`config.mk`:
```
export PLATFORM = asap7
export DESIGN_NAME = i2s_tx_serializer
export DESIGN_NICKNAME = d
export VERILOG_FILES = /design/src/rtl/i2s_tx_serializer.sv
export SDC_FILE = /design/constraint.sdc
export NUM_CORES = 1
export LEC_CHECK = 0
export ABC_CLOCK_PERIOD_IN_PS = 540
export BUFFER_PORTS_ARGS = -buffer_cell BUFx2_ASAP7_75t_R
export CAP_MARGIN = 10
export CELL_PAD_IN_SITES_DETAIL_PLACEMENT = 1
export CELL_PAD_IN_SITES_GLOBAL_PLACEMENT = 2
export CORE_ASPECT_RATIO = 0.75
export CORE_MARGIN = 0.5
export CORE_UTILIZATION = 34
export CORNER = WC
export CTS_CLUSTER_SIZE = 14
export DETAILED_ROUTE_END_ITERATION = 8
export MAX_ROUTING_LAYER = M5
export PLACE_DENSITY = 0.85
export SLEW_MARGIN = 20
export SYNTH_ARGS = -nofsm -noshare
export SYNTH_HDL_FRONTEND = slang
export SYNTH_SLANG_ARGS = --single-unit
```
`constraint.sdc`:
```
# times in ps, capacitances in fF
create_clock -name mclk -period 540 [get_ports mclk]
set_input_delay 81 -clock mclk [delete_from_list [all_inputs] [get_ports mclk]]
set_output_delay 81 -clock mclk [all_outputs]
set_load 1 [all_outputs]
```
`src/rtl/i2s_tx_serializer.sv`:
```
// Philips I2S transmitter: owns the 256-mclk frame counter, captures one L/R pair per frame, shifts it out MSB-first.
// Latency: sample captured on the cnt 255->0 edge; left MSB on sdata at cnt 4..7, right MSB at cnt 132..135.
// Backpressure: none; the producer must present samples by cnt=255, otherwise underrun is counted and zeros go out.
module i2s_tx_serializer #(
  parameter int SAMPLE_BITS   = 16,
  parameter int UNDERRUN_BITS = 16
) (
  input  logic                     mclk,
  input  logic                     rst,
  input  logic [SAMPLE_BITS-1:0]   sample_l,
  input  logic [SAMPLE_BITS-1:0]   sample_r,
  input  logic                     sample_valid,
  input  logic                     mute,
  output logic [7:0]               m_sample_index,
  output logic                     frame_start,
  output logic                     bclk,
  output logic                     lrclk,
  output logic                     sdata,
  output logic [UNDERRUN_BITS-1:0] underrun_cnt
);

  logic [7:0]             r_cnt;
  logic [SAMPLE_BITS-1:0] r_hold_l;
  logic [SAMPLE_BITS-1:0] r_hold_r;

  logic [7:0]             w_cnt_nxt;
  logic                   w_capture;
  logic                   w_load_inputs;
  logic [SAMPLE_BITS-1:0] w_hold_l_nxt;
  logic [SAMPLE_BITS-1:0] w_hold_r_nxt;
  logic [4:0]             w_k5;
  logic [4:0]             w_idx;
  logic [31:0]            w_slot;
  logic                   w_sdata_nxt;
  logic                   w_und_inc;

  assign m_sample_index = r_cnt;
  assign w_cnt_nxt      = r_cnt + 8'd1;

  // The capture edge is the one taking cnt from 255 to 0.
  assign w_capture     = (r_cnt == 8'hFF);
  assign w_load_inputs = w_capture && !mute && sample_valid;
  assign w_und_inc     = w_capture && !mute && !sample_valid && !(&underrun_cnt);

  // Next hold contents: mute and underrun both force silence for the coming frame.
  always_comb begin
    w_hold_l_nxt = r_hold_l;
    w_hold_r_nxt = r_hold_r;
    if (w_capture) begin
      w_hold_l_nxt = w_load_inputs ? sample_l : '0;
      w_hold_r_nxt = w_load_inputs ? sample_r : '0;
    end
  end

  // Serial bit for the next count. Each word sits MSB-first in a 32-bit slot with
  // zero padding below it; slot bit 0 is never sent because period 0 of each half
  // is the one-BCLK I2S delay. Bit position within the slot is 32-k (mod 32).
  assign w_k5        = w_cnt_nxt[6:2];
  assign w_idx       = 5'd0 - w_k5;
  assign w_slot      = {(w_cnt_nxt[7] ? w_hold_r_nxt : w_hold_l_nxt), {(32-SAMPLE_BITS){1'b0}}};
  assign w_sdata_nxt = (w_k5 != 5'd0) && w_slot[w_idx];

  // Frame counter and hold registers; the hold pair only moves at the capture edge.
  always_ff @(posedge mclk or posedge rst) begin
    if (rst) begin
      r_cnt    <= 8'd0;
      r_hold_l <= '0;
      r_hold_r <= '0;
    end else begin
      r_cnt    <= w_cnt_nxt;
      r_hold_l <= w_hold_l_nxt;
      r_hold_r <= w_hold_r_nxt;
    end
  end

  // Serial outputs registered from next-count logic so they line up with cnt exactly.
  always_ff @(posedge mclk or posedge rst) begin
    if (rst) begin
      frame_start <= 1'b1;
      bclk        <= 1'b0;
      lrclk       <= 1'b0;
      sdata       <= 1'b0;
    end else begin
      frame_start <= (w_cnt_nxt == 8'd0);
      bclk        <= w_cnt_nxt[1];
      lrclk       <= w_cnt_nxt[7];
      sdata       <= w_sdata_nxt;
    end
  end

  // Saturating count of captures that found no valid sample while unmuted.
  always_ff @(posedge mclk or posedge rst) begin
    if (rst) begin
      underrun_cnt <= '0;
    end else if (w_und_inc) begin
      underrun_cnt <= underrun_cnt + 1'b1;
    end
  end

endmodule

```
==> metrics.md, run 1 <==
| Metric | Value |
|---|---|
| Status | `completed` |
| Max_cap viols | `0` |
| CP Capture Type | `flip-flop` |
| I/O Pins | `64` |
| Area Growth Syn to Fin | `25.3%` |
| Synth area leaders | `DFFASRHQNx1 50%, AO22x1 7.1%, INVx1 6.1%` |
| DR pass1 iterations | `2` |
| WP data required | `601 ps` |
| Top FF cell, synth | `DFFASRHQNx1` |
| Via/cell ratio | `between 6 and 7` |
| M3 Track Usage GR | `0.134` |
| Clock Path Buffers | `2` |
| Grt M2 use | `0.190` |
| Synthesized area | `~44 sq um` |
| Net count, final | `around 470` |
| Most frequent cells in the layout | `82 x BUFx2, 61 x INVx1, 58 x DFFASRHQNx1, 58 x TIEHIx1, 24 x AO22x1` |
| Syn Area/Cell | `between 0.15 and 0.2 sq um` |
| Fin crit period | `~530 ps` |
| Area leader, netlist | `DFFASRHQNx1` |
| Max Fclk | `between 1500 and 2000 MHz` |
| Die area | `between 150 and 200 sq um` |
| Clk pin slew, worst setup/hold paths | `between 30 and 40 ps` |
| Final instance area | `between 50 and 60 sq um` |
| All-layer global routing usage | `0.0985` |
| GR peak layer | `M2` |
| Final setup fails | `0` |
| Lkg Pwr | `roughly 630 nW` |
| Drt total wl | `929 um` |
| M3 routed WL | `about 420 um` |
| HPWL after DPL | `roughly 720 um` |
| Asr flop ratio synth | `1.00` |
| Die Width | `around 14 um` |
| YS warnings | `1` |
| #FFs+latches synth | `between 50 and 60` |
| Share of layout cells above drive strength 1 | `0.363` |
| Initial Util | `0.348` |
| Total gr overflow | `0` |
| Fin. Hold Viols | `0` |
| # port buffers | `63` |
| Area post-placement | `approximately 53 sq um` |
| Post-synth top area share | `0.495` |
| DR vias | `approximately 3,100` |
| Max-slew headroom | `0.449` |
| Initial DRC Count | `110` |
| Worst-skew pair later-pin latency | `88 ps` |
| Crit path max fanout | `5` |
| CTS resizes | `0` |
| Fill count | `around 830` |
| Wire per inst | `between 1.5 and 2 um` |
| Number of H-tree levels | `3` |
| Core area | `between 100 and 150 sq um` |
| # DRC | `0` |
| VDD IR max | `roughly 1200 uV` |
| Most common cell after layout, fill and taps aside | `BUFx2` |
| Seq/Total Area, Yosys | `0.495` |
| Worst setup SP type | `flip-flop` |
| Num CTS Buffers | `9` |
| Largest net degree at the start of global routing | `38` |
| Critical path data arrival time | `around 600 ps` |
| Cell row count | `36` |
| Gate power share | `0.060` |
| CTS Root Cell | `BUFx4` |
| Clock share of power | `0.520` |
| Synth unique cells | `36` |
| M4 Wirelength | `roughly 63 um` |
| Slew Viols, Final | `0` |
| Min-delay worst type | `input port to flip-flop` |
| Diodes inserted | `0` |
| Vias in the first global route | `3,033` |
| Vert. Die Dim | `roughly 11 um` |
| Worst Skew | `about 5.3 ps` |
| CTS tree | `built` |
| Post-route clock period utilization | `0.974` |
| CTS sink count | `slightly below 60` |
| First-pass GRT wire length | `approximately 1500 um` |
| Worst Setup Path Type | `flip-flop to flip-flop` |
| Switching share of total power | `0.266` |
| Psw | `roughly 40 uW` |
| Mapped Cells | `between 200 and 300` |
| Setup_tns | `0 ps` |
| Wl on M2 | `416 um` |
| RePlAce Congestion | `between 0.5 and 0.6` |
| Post-route ant nets | `0` |
| Pint | `between 100 and 150 uW` |
| Worst-Margin Slew | `around 180 ps` |
| M4 Use GR | `0.0241` |
| Power Density | `around 2700 nW/um^2` |
| Register share of total power | `0.420` |
==> power by group through the flow <==
| stage | Clock (mW) | Combinational [mW] | Sequential, mW |
|---|---|---|---|
| 2_1_floorplan | 0 | 0.00454 | 0.0649 |
| 3_3_place_gp | 0 | 0.00889 | 0.0648 |
| 3_5_place_dp | 0 | 0.00892 | 0.0648 |
| 4_1_cts | 0.0798 | 0.00894 | 0.0631 |
| 5_1_grt | 0.0833 | 0.00966 | 0.0630 |
| 6_report | 0.0782 | 0.00899 | 0.0631 |
==> flip-flops by register name (all words and copies together), names as in the netlist <==
signal	count
underrun_cnt	16
r_hold_r	16
m_sample_index	7
lrclk	1
sdata	1
r_hold_l	16
frame_start	1
==> synth_stat cells, types with 8 or more instances <==
| cell type | instances |
|---|---|
| NOR2x1 | 10 |
| XNOR2x2 | 14 |
| DFFASRHQNx1 | 58 |
| OR4x1 | 8 |
| AO22x1 | 24 |
| OA211x2 | 9 |
| INVx1 | 62 |
| OR3x1 | 18 |
| AND2x2 | 8 |
| OAI21x1 | 14 |
==> cell families after synthesis <==
family	count (synthesis)	synth area share
compound gates	71	0.203
xor+xnor	16	0.0578
buf+inv	78	0.0989
flops	58	0.495
other cells	1	0.000986
simple gates	68	0.144
==> stage by stage <==
stage | instances | worst slack (ps) | power (mW) | util | hold slack, ps
floorplan | 349 | 6.01 | 0.0695 | - | 74.7
global placement | 485 | 15.0 | 0.0737 | 0.419 | 80.0
detailed placement | 485 | 5.80 | 0.0737 | 0.419 | 81.1
CTS | 501 | 0.906 | 0.152 | 0.432 | 15.8
global route | 507 | -1.42 | 0.156 | 0.436 | 11.9
finish | 507 | 14.2 | 0.150 | 0.436 | 17.0
==> layer usage <==
layer / vias up / part of all wire
M4: 45 / 0.068
M6: 0 / 0
M3: 151 / 0.45
M5: 0 / 0.036
M1: 1193 / -
M7: - / 0
M2: 1751 / 0.45
==> worst max-delay path, cell delays in order (launching register included) <==
cell and delay [ps]:
DFFASRHQNx1 94, OR4x1 86, BUFx6f 42, OR4x2 77
OA22x2 52, OA211x2 52, AOI21x1 20, OA31x2 43
AO22x2 32
==> final timing paths <==
| kind | start | end | slack, ps | cells after the start |
|---|---|---|---|---|
| setup reg to reg | m_sample_index[2] | sdata | 14 | 8 |
| max in group asynchronous | rst | r_hold_r[8] | 367 | 3 |
| min in group asynchronous | rst | r_hold_l[0] | 30 | 2 |
| hold / removal | sample_r[10] | r_hold_r[10] | 17 | 2 |
| setup / recovery | m_sample_index[2] | sdata | 14 | 8 |
| hold reg to reg | r_hold_l[12] | r_hold_l[12] | 81 | 1 |
==> cell type report <==
cell class                 instances  area (sq um)  share of cell area
multi-input combinational        155          18.0               0.323
sequential                        58          22.0               0.395
timing repair buffer              84          6.31               0.114
clock inverter                     1        0.0729             0.00131
clock buffer                      15          1.69              0.0304
tie                               58          2.54              0.0456
tap                               72          2.10              0.0378
inverter                          64          2.95              0.0530
==> what timing repair did <==
action                     4_1_cts  5_1_grt
hold buffers                     0        0
setup buffers                    0        6
hold endpoints to repair         0        0
setup endpoints to repair        0        1
No activity file was read; power rests on OpenSTA's default activity.
==> run 2, diff against run 1 <==
- ABC_AREA: not set -> 1
- CORE_ASPECT_RATIO: 0.75 -> 0.5
- CORE_UTILIZATION: 34 -> 35
- PLACE_DENSITY: 0.85 -> 0.87
==> run 2 against run 1 <==
Effect of this change: sequential power up 12%; count of clock-buffer cells in the layout down 1; global-route usage down 0.82 points; critical path type unchanged; die area up 10%; combinational power up 17%; routed wire length down 4.6%.
==> metrics.md, run 2 <==
| Metric | Value |
|---|---|
| CTS sink count | `58 (unchanged)` |
| Area Growth Syn to Fin | `21.2% (was 25.3%)` |
| Top-count cell post-synth | `DFFASRHQNx1 (was INVx1)` |
| FF-to-FF Start | `m_sample_index[1] (was m_sample_index[2])` |
| All-layer global routing usage | `0.0903 (was 0.0985)` |
| Clk pin slew, worst setup/hold paths | `31 ps (about the same)` |
| Multi-input logic area | `22.9 sq um (was 18.0 sq um)` |
| Vert. Die Dim | `9.47 um (was 10.9 um)` |
| Initial DRC Count | `61 (was 110)` |
| Max Fclk | `1930 MHz (was 1900 MHz)` |
| Setup_tns | `0 ps (unchanged)` |
| Fill count | `933 (was 828)` |
| FF-to-FF setup slack | `22 ps (was 14 ps)` |
| Top FF cell, synth | `DFFASRHQNx1 (unchanged)` |
| Wire per inst | `1.60 um (was 1.83 um)` |
| Synth unique cells | `29 (was 36)` |
| Most common cell after layout, fill and taps aside | `BUFx2 (unchanged)` |
| Synth top cells by count | `58 x DFFASRHQNx1, 56 x OAI21x1, 55 x INVx1, 47 x NOR2x1, 25 x NAND2x1 (was 62 x INVx1, 58 x DFFASRHQNx1, 24 x AO22x1, 18 x OR3x1)` |
| HPWL after DPL | `703 um (was 718 um)` |
| Worst setup SP type | `flip-flop (unchanged)` |
| CTS hold repair buffers | `0 (unchanged)` |
| # port buffers | `63 (unchanged)` |
| Via/cell ratio | `5.80 (was 6.19)` |
| R2R cell count | `12 (was 8)` |
| Unrepaired setup endpoints after global routing | `no` |
| Fin. Hold Viols | `0 (unchanged)` |
| Cell row count | `31 (was 36)` |
| Seq/Total Area, Yosys | `0.437 (was 0.495)` |
| Worst-Margin Slew | `183 ps (was 176 ps)` |
| Vias in the first global route | `3,199 (was 3,033)` |
| CP Capture Type | `flip-flop (unchanged)` |
| Area post-placement | `58.6 sq um (was 53.4 sq um)` |
| Final Util | `0.431 (was 0.436)` |
| Synthesized area | `50.3 sq um (was 44.4 sq um)` |
| First-pass GRT wire length | `1470 um (was 1460 um)` |
| Synth area leaders | `DFFASRHQNx1 44%, OAI21x1 13%, NOR2x1 8.2% (was DFFASRHQNx1 50%, AO22x1 7.1%, INVx1 6.1%)` |
| #FFs+latches synth | `58 (unchanged)` |
| Final instance area | `60.9 sq um (was 55.6 sq um)` |
| Reg2reg end | `sdata (unchanged)` |
| RePlAce Congestion | `0.538 (was 0.569)` |
| Fin crit period | `518 ps (was 526 ps)` |
| Worst Setup Path Type | `flip-flop to flip-flop (unchanged)` |
| Worst-skew pair later-pin latency | `88 ps (about the same)` |
| Asr flop ratio synth | `1.00 (unchanged)` |
| Critical path data arrival time | `578 ps (was 587 ps)` |
| FF/Latch Area | `22.0 sq um (unchanged)` |
| Power Density | `2620 nW/um^2 (was 2700 nW/um^2)` |
| Biggest regs | `r_hold_l (16), r_hold_r (16), underrun_cnt (16) (unchanged)` |
| Post-synth top area share | `0.437 (was 0.495)` |
| WP data required | `600 ps (was 601 ps)` |
| Tot Pwr | `160 uW (was 150 uW)` |
| CTS tree | `built (unchanged)` |
| Slew Viols, Final | `0 (unchanged)` |
| Mapped Cells | `347 (was 292)` |
| Area leader, netlist | `DFFASRHQNx1 (unchanged)` |
| Post-route clock period utilization | `0.958 (was 0.974)` |
| Num CTS Buffers | `9 (unchanged)` |
| WHS | `19.4 ps (was 17.0 ps)` |
| YS warnings | `1 (unchanged)` |
| Crit path max fanout | `16 (was 5)` |
| # DRC | `0 (unchanged)` |
| Lkg Pwr | `751 nW (was 634 nW)` |
| Min-delay src | `sample_l[10] (was sample_r[10])` |
| Largest net degree at the start of global routing | `39 (was 38)` |
| Max_cap viols | `0 (unchanged)` |
| Clock Path Buffers | `2 (unchanged)` |
| Diodes inserted | `0 (unchanged)` |
| DR pass1 iterations | `2 (unchanged)` |
| Die Width | `17.9 um (was 14.2 um)` |
| Total gr overflow | `0 (unchanged)` |
| Max-slew headroom | `0.429 (was 0.449)` |
| Min-delay worst type | `input port to flip-flop (unchanged)` |
| Die area | `170 sq um (was 155 sq um)` |
| Worst Skew | `5.81 ps (was 5.32 ps)` |
| Post-route ant nets | `0 (unchanged)` |
| Net count, final | `523 (was 466)` |
| Share of layout cells above drive strength 1 | `0.338 (was 0.363)` |
| Status | `completed (unchanged)` |
| Final setup fails | `0 (unchanged)` |
| Most frequent cells in the layout | `82 x BUFx2, 58 x DFFASRHQNx1, 58 x TIEHIx1 (was 82 x BUFx2, 61 x INVx1, 58 x DFFASRHQNx1, 58 x TIEHIx1, 24 x AO22x1)` |
| DR vias | `3,209 (was 3,140)` |
| I/O Pins | `64 (unchanged)` |
| Number of H-tree levels | `3 (unchanged)` |
| Hold Crit Depth | `3 (was 2)` |
| Syn Area/Cell | `0.145 sq um (was 0.152 sq um)` |
| Initial Util | `0.355 (was 0.348)` |
| Drt total wl | `886 um (was 929 um)` |
| CTS Root Cell | `BUFx4 (unchanged)` |
| Core area | `141 sq um (was 128 sq um)` |
| VDD IR max | `707 uV (was 1190 uV)` |
| End of the worst hold path | `r_hold_l[10] (was r_hold_r[10])` |
==> run 2: metrics by stage <==
step,cells,setup slack (ps)
2_1_floorplan,404,21.1
3_3_place_gp,532,11.8
3_5_place_dp,532,4.44
4_1_cts,547,0.0983
5_1_grt,553,0.816
6_report,553,22.4
==> run 2: area by class of cell <==
class                   count  share of cell area
clock inverters             1             0.00120
flip-flops and latches     58               0.361
well taps                  62              0.0297
inverters                  63              0.0493
tie cells                  58              0.0416
multi-input cells         207               0.376
repair buffers             90               0.115
clock buffers              14              0.0270
==> run 2: timing repair <==
| action | 4_1_cts | 5_1_grt |
|---|---|---|
| hold endpoints to repair | 0 | 0 |
| endpoints found under the setup margin | 0 | 1 |
| setup buffers | 0 | 6 |
| gates resized for setup | 0 | 4 |
==> run 2: metal layers <==
| layer | vias to the layer above | wire [um] | track usage |
|---|---|---|---|
| M1 | 1276 | - | - |
| M2 | 1756 | 369 | 0.153 |
| M3 | 128 | 433 | 0.139 |
| M4 | 49 | 54 | 0.0270 |
| M5 | 0 | 29 | 0.0216 |
| M6 | 0 | 0 | - |
| M7 | - | 0 | - |
==> run 2: worst max path at each step <==
stage / start / to / slack [ps]
2_1_floorplan: m_sample_index[0] / sdata / 21
3_3_place_gp: m_sample_index[1] / sdata / 12
3_5_place_dp: m_sample_index[1] / sdata / 4
4_1_cts: m_sample_index[1] / sdata / 0.1
5_1_grt: m_sample_index[1] / sdata / 0.8
6_report: m_sample_index[1] / sdata / 22
==> run 2: worst max-delay path, stage by stage (launching register included) <==
cell and delay (ps):
DFFASRHQNx1 112, NOR2x2 35, NAND2x2 37, NOR2x2 40
BUFx3 62, OR2x2 50, OAI21x1 17, NOR2x1 25
OAI21x1 23, NOR2x1 20, NAND2x1 24, NAND3x1 19
AOI21x1 18
==> run 2: logic make-up after synthesis <==
| kind of cell | count (synthesis) | synth area share |
|---|---|---|
| compound gates | 77 | 0.178 |
| xor+xnor | 22 | 0.0702 |
| buf+inv | 81 | 0.106 |
| flops | 58 | 0.437 |
| other cells | 1 | 0.000870 |
| simple gates | 108 | 0.207 |
==> run 2: power breakdown <==
part           total, mW  internal, mW  switching [mW]
clock             0.0786        0.0437          0.0349
combinational     0.0105       0.00329         0.00668
sequential        0.0708        0.0705       0.0000973
==> run 3, diff against run 2 <==
- PLACE_DENSITY: 0.87 -> not set
- PLACE_DENSITY_LB_ADDON: not set -> 0.1
==> run 3 against run 2 <==
Effect of this change: sequential share of layout area grew 0.39 points; power fell by 7.1%; count of clock-buffer cells in the layout down 1; worst hold slack improved by 0.79 ps; critical path depth down 1; clock power fell by 16%; critical endpoint is now underrun_cnt[9]; highest routed layer unchanged.
==> metrics.md, run 3 (synthesized netlist as in run 2, its figures left out) <==
| Metric | Value |
|---|---|
| Largest net degree at the start of global routing | `50 (was 39)` |
| R2R cell count | `11 (was 12)` |
| # DRC | `0 (unchanged)` |
| Worst setup SP type | `flip-flop (unchanged)` |
| Max Fclk | `1940 MHz (was 1930 MHz)` |
| Slew Viols, Final | `0 (unchanged)` |
| Min-delay worst type | `input port to flip-flop (unchanged)` |
| Wire per inst | `1.77 um (was 1.60 um)` |
| FF-to-FF Start | `m_sample_index[1] (unchanged)` |
| Initial Util | `0.355 (unchanged)` |
| CTS tree | `built (unchanged)` |
| Most frequent cells in the layout | `78 x BUFx2, 58 x DFFASRHQNx1, 58 x TIEHIx1 (was 82 x BUFx2, 58 x DFFASRHQNx1, 58 x TIEHIx1)` |
| Post-route clock period utilization | `0.954 (was 0.958)` |
| Fin. Hold Viols | `0 (unchanged)` |
| Max_cap viols | `0 (unchanged)` |
| Diodes inserted | `0 (unchanged)` |
| Cell row count | `31 (unchanged)` |
| Reg2reg end | `underrun_cnt[9] (was sdata)` |
| Psw | `39.6 uW (was 41.7 uW)` |
| Gate power share | `0.078 (was 0.066)` |
| Clock share of power | `0.446 (was 0.491)` |
| Area Growth Syn to Fin | `19.9% (was 21.2%)` |
| CTS Root Cell | `BUFx4 (unchanged)` |
| Unrepaired setup endpoints after global routing | `no (unchanged)` |
| CTS sink count | `58 (unchanged)` |
| Lkg Pwr | `731 nW (was 751 nW)` |
| I/O Pins | `64 (unchanged)` |
| CP Capture Type | `flip-flop (unchanged)` |
| Share of layout cells above drive strength 1 | `0.326 (was 0.338)` |
| Drt total wl | `961 um (was 886 um)` |
| Min-delay src | `sample_l[11] (was sample_l[10])` |
| Die Width | `17.9 um (unchanged)` |
| Net count, final | `516 (was 523)` |
| First-pass GRT wire length | `1610 um (was 1470 um)` |
| Total gr overflow | `0 (unchanged)` |
| HPWL after DPL | `741 um (was 703 um)` |
| Worst-Margin Slew | `91.6 ps (was 183 ps)` |
| Number of H-tree levels | `3 (unchanged)` |
| Worst Skew | `5.72 ps (was 5.81 ps)` |
| WP data required | `620 ps (was 600 ps)` |
| Register share of total power | `0.476 (was 0.443)` |
| Crit path max fanout | `12 (was 16)` |
| End of the worst hold path | `r_hold_l[11] (was r_hold_l[10])` |
| Vias in the first global route | `3,437 (was 3,199)` |
| Num CTS Buffers | `9 (unchanged)` |
| WHS | `20.2 ps (was 19.4 ps)` |
| # port buffers | `63 (unchanged)` |
| Max-slew headroom | `0.714 (was 0.429)` |
| Die area | `170 sq um (unchanged)` |
| Final setup fails | `0 (unchanged)` |
| Fill count | `938 (was 933)` |
| Critical Path Start | `m_sample_index[1] (unchanged)` |
| Biggest regs | `r_hold_l (16), r_hold_r (16), underrun_cnt (16) (unchanged)` |
| VDD IR max | `668 uV (was 707 uV)` |
| Critical path data arrival time | `595 ps (was 578 ps)` |
| Post-route ant nets | `0 (unchanged)` |
| Clock Path Buffers | `2 (unchanged)` |
| All-layer global routing usage | `0.0975 (was 0.0903)` |
| Status | `completed (unchanged)` |
| Switching share of total power | `0.266 (was 0.261)` |
| Power Density | `2460 nW/um^2 (was 2620 nW/um^2)` |
| Worst Setup Path Type | `flip-flop to flip-flop (unchanged)` |
| Fin crit period | `515 ps (was 518 ps)` |
| DR vias | `3,255 (was 3,209)` |
| Via/cell ratio | `5.98 (was 5.80)` |
| Hold Crit Depth | `3 (unchanged)` |
| Core area | `141 sq um (unchanged)` |
| Setup_tns | `0 ps (unchanged)` |
| Vert. Die Dim | `9.47 um (unchanged)` |
| Initial DRC Count | `24 (was 61)` |
| Worst-skew pair later-pin latency | `88 ps (about the same)` |
| DR pass1 iterations | `3 (was 2)` |
| FF-to-FF setup slack | `25 ps (was 22 ps)` |
| Most common cell after layout, fill and taps aside | `BUFx2 (unchanged)` |
| Clk pin slew, worst setup/hold paths | `29 ps (was 31 ps)` |
| Pint | `108 uW (was 117 uW)` |
| RePlAce Congestion | `0.544 (was 0.538)` |
-- run 3: worst max-delay path, stage by stage (launching register included) --
cell         delay, ps
DFFASRHQNx1        110
NOR2x2              32
NAND2x2             28
NOR2x2              40
BUFx4f              48
INVx1               24
OR3x1               54
INVx1               27
OAI21x1             31
BUFx5               58
NAND2x1             28
OAI21x1             21
-- run 3: how the worst max path moves through the flow --
stage | end | cells after the start | slack, ps
after global routing | underrun_cnt[9] | 11 | 1
after global placement | sdata | 12 | 25
after floorplan | sdata | 13 | 21
final | underrun_cnt[9] | 11 | 25
after detailed placement | sdata | 12 | 18
after CTS | sdata | 12 | 11
-- run 3: layer usage --
layer  routed length, um  up-vias  global-route usage  share of wire
M5                    33        0              0.0196          0.034
M3                   476      112               0.153           0.50
M4                    47       48              0.0291          0.049
M6                     0        0                   -              0
M7                     0        -                   -              0
M2                   404     1834               0.164           0.42
M1                     -     1261                   -              -
-- run 3: timing repair --
item	in CTS	in global routing
hold buffers	0	1
setup endpoints to repair	0	7
gates resized for setup	0	2
endpoints found under the hold margin	0	6
setup buffers	0	1
-- run 3: cell type report --
cell class	instances	area, sq um	share of cell area
sequential	58	22.0	0.365
multi-input combinational	207	22.9	0.380
tie	58	2.54	0.0421
clock buffer	13	1.34	0.0222
inverter	63	2.97	0.0493
timing repair buffer	83	6.75	0.112
tap	62	1.81	0.0300
-- run 3: per-stage QoR --
stage	power, mW	utilization	cells	instance area, sq um	setup WS [ps]
3_3_place_gp	0.0832	0.412	527	58.2	24.6
3_5_place_dp	0.0832	0.412	527	58.2	17.8
6_report	0.149	0.426	544	60.3	24.8
4_1_cts	0.149	0.421	540	59.6	11.3
5_1_grt	0.154	0.426	544	60.3	1.39
2_1_floorplan	0.0788	-	404	52.8	21.1
-- run 3: power groups by stage --
stage	registers [mW]	clock network [mW]	logic (mW)
final	0.0708	0.0662	0.0115
after global routing	0.0707	0.0712	0.0125
after CTS	0.0708	0.0681	0.0105
after detailed placement	0.0727	0	0.0105
after global placement	0.0727	0	0.0105
after floorplan	0.0729	0	0.00587
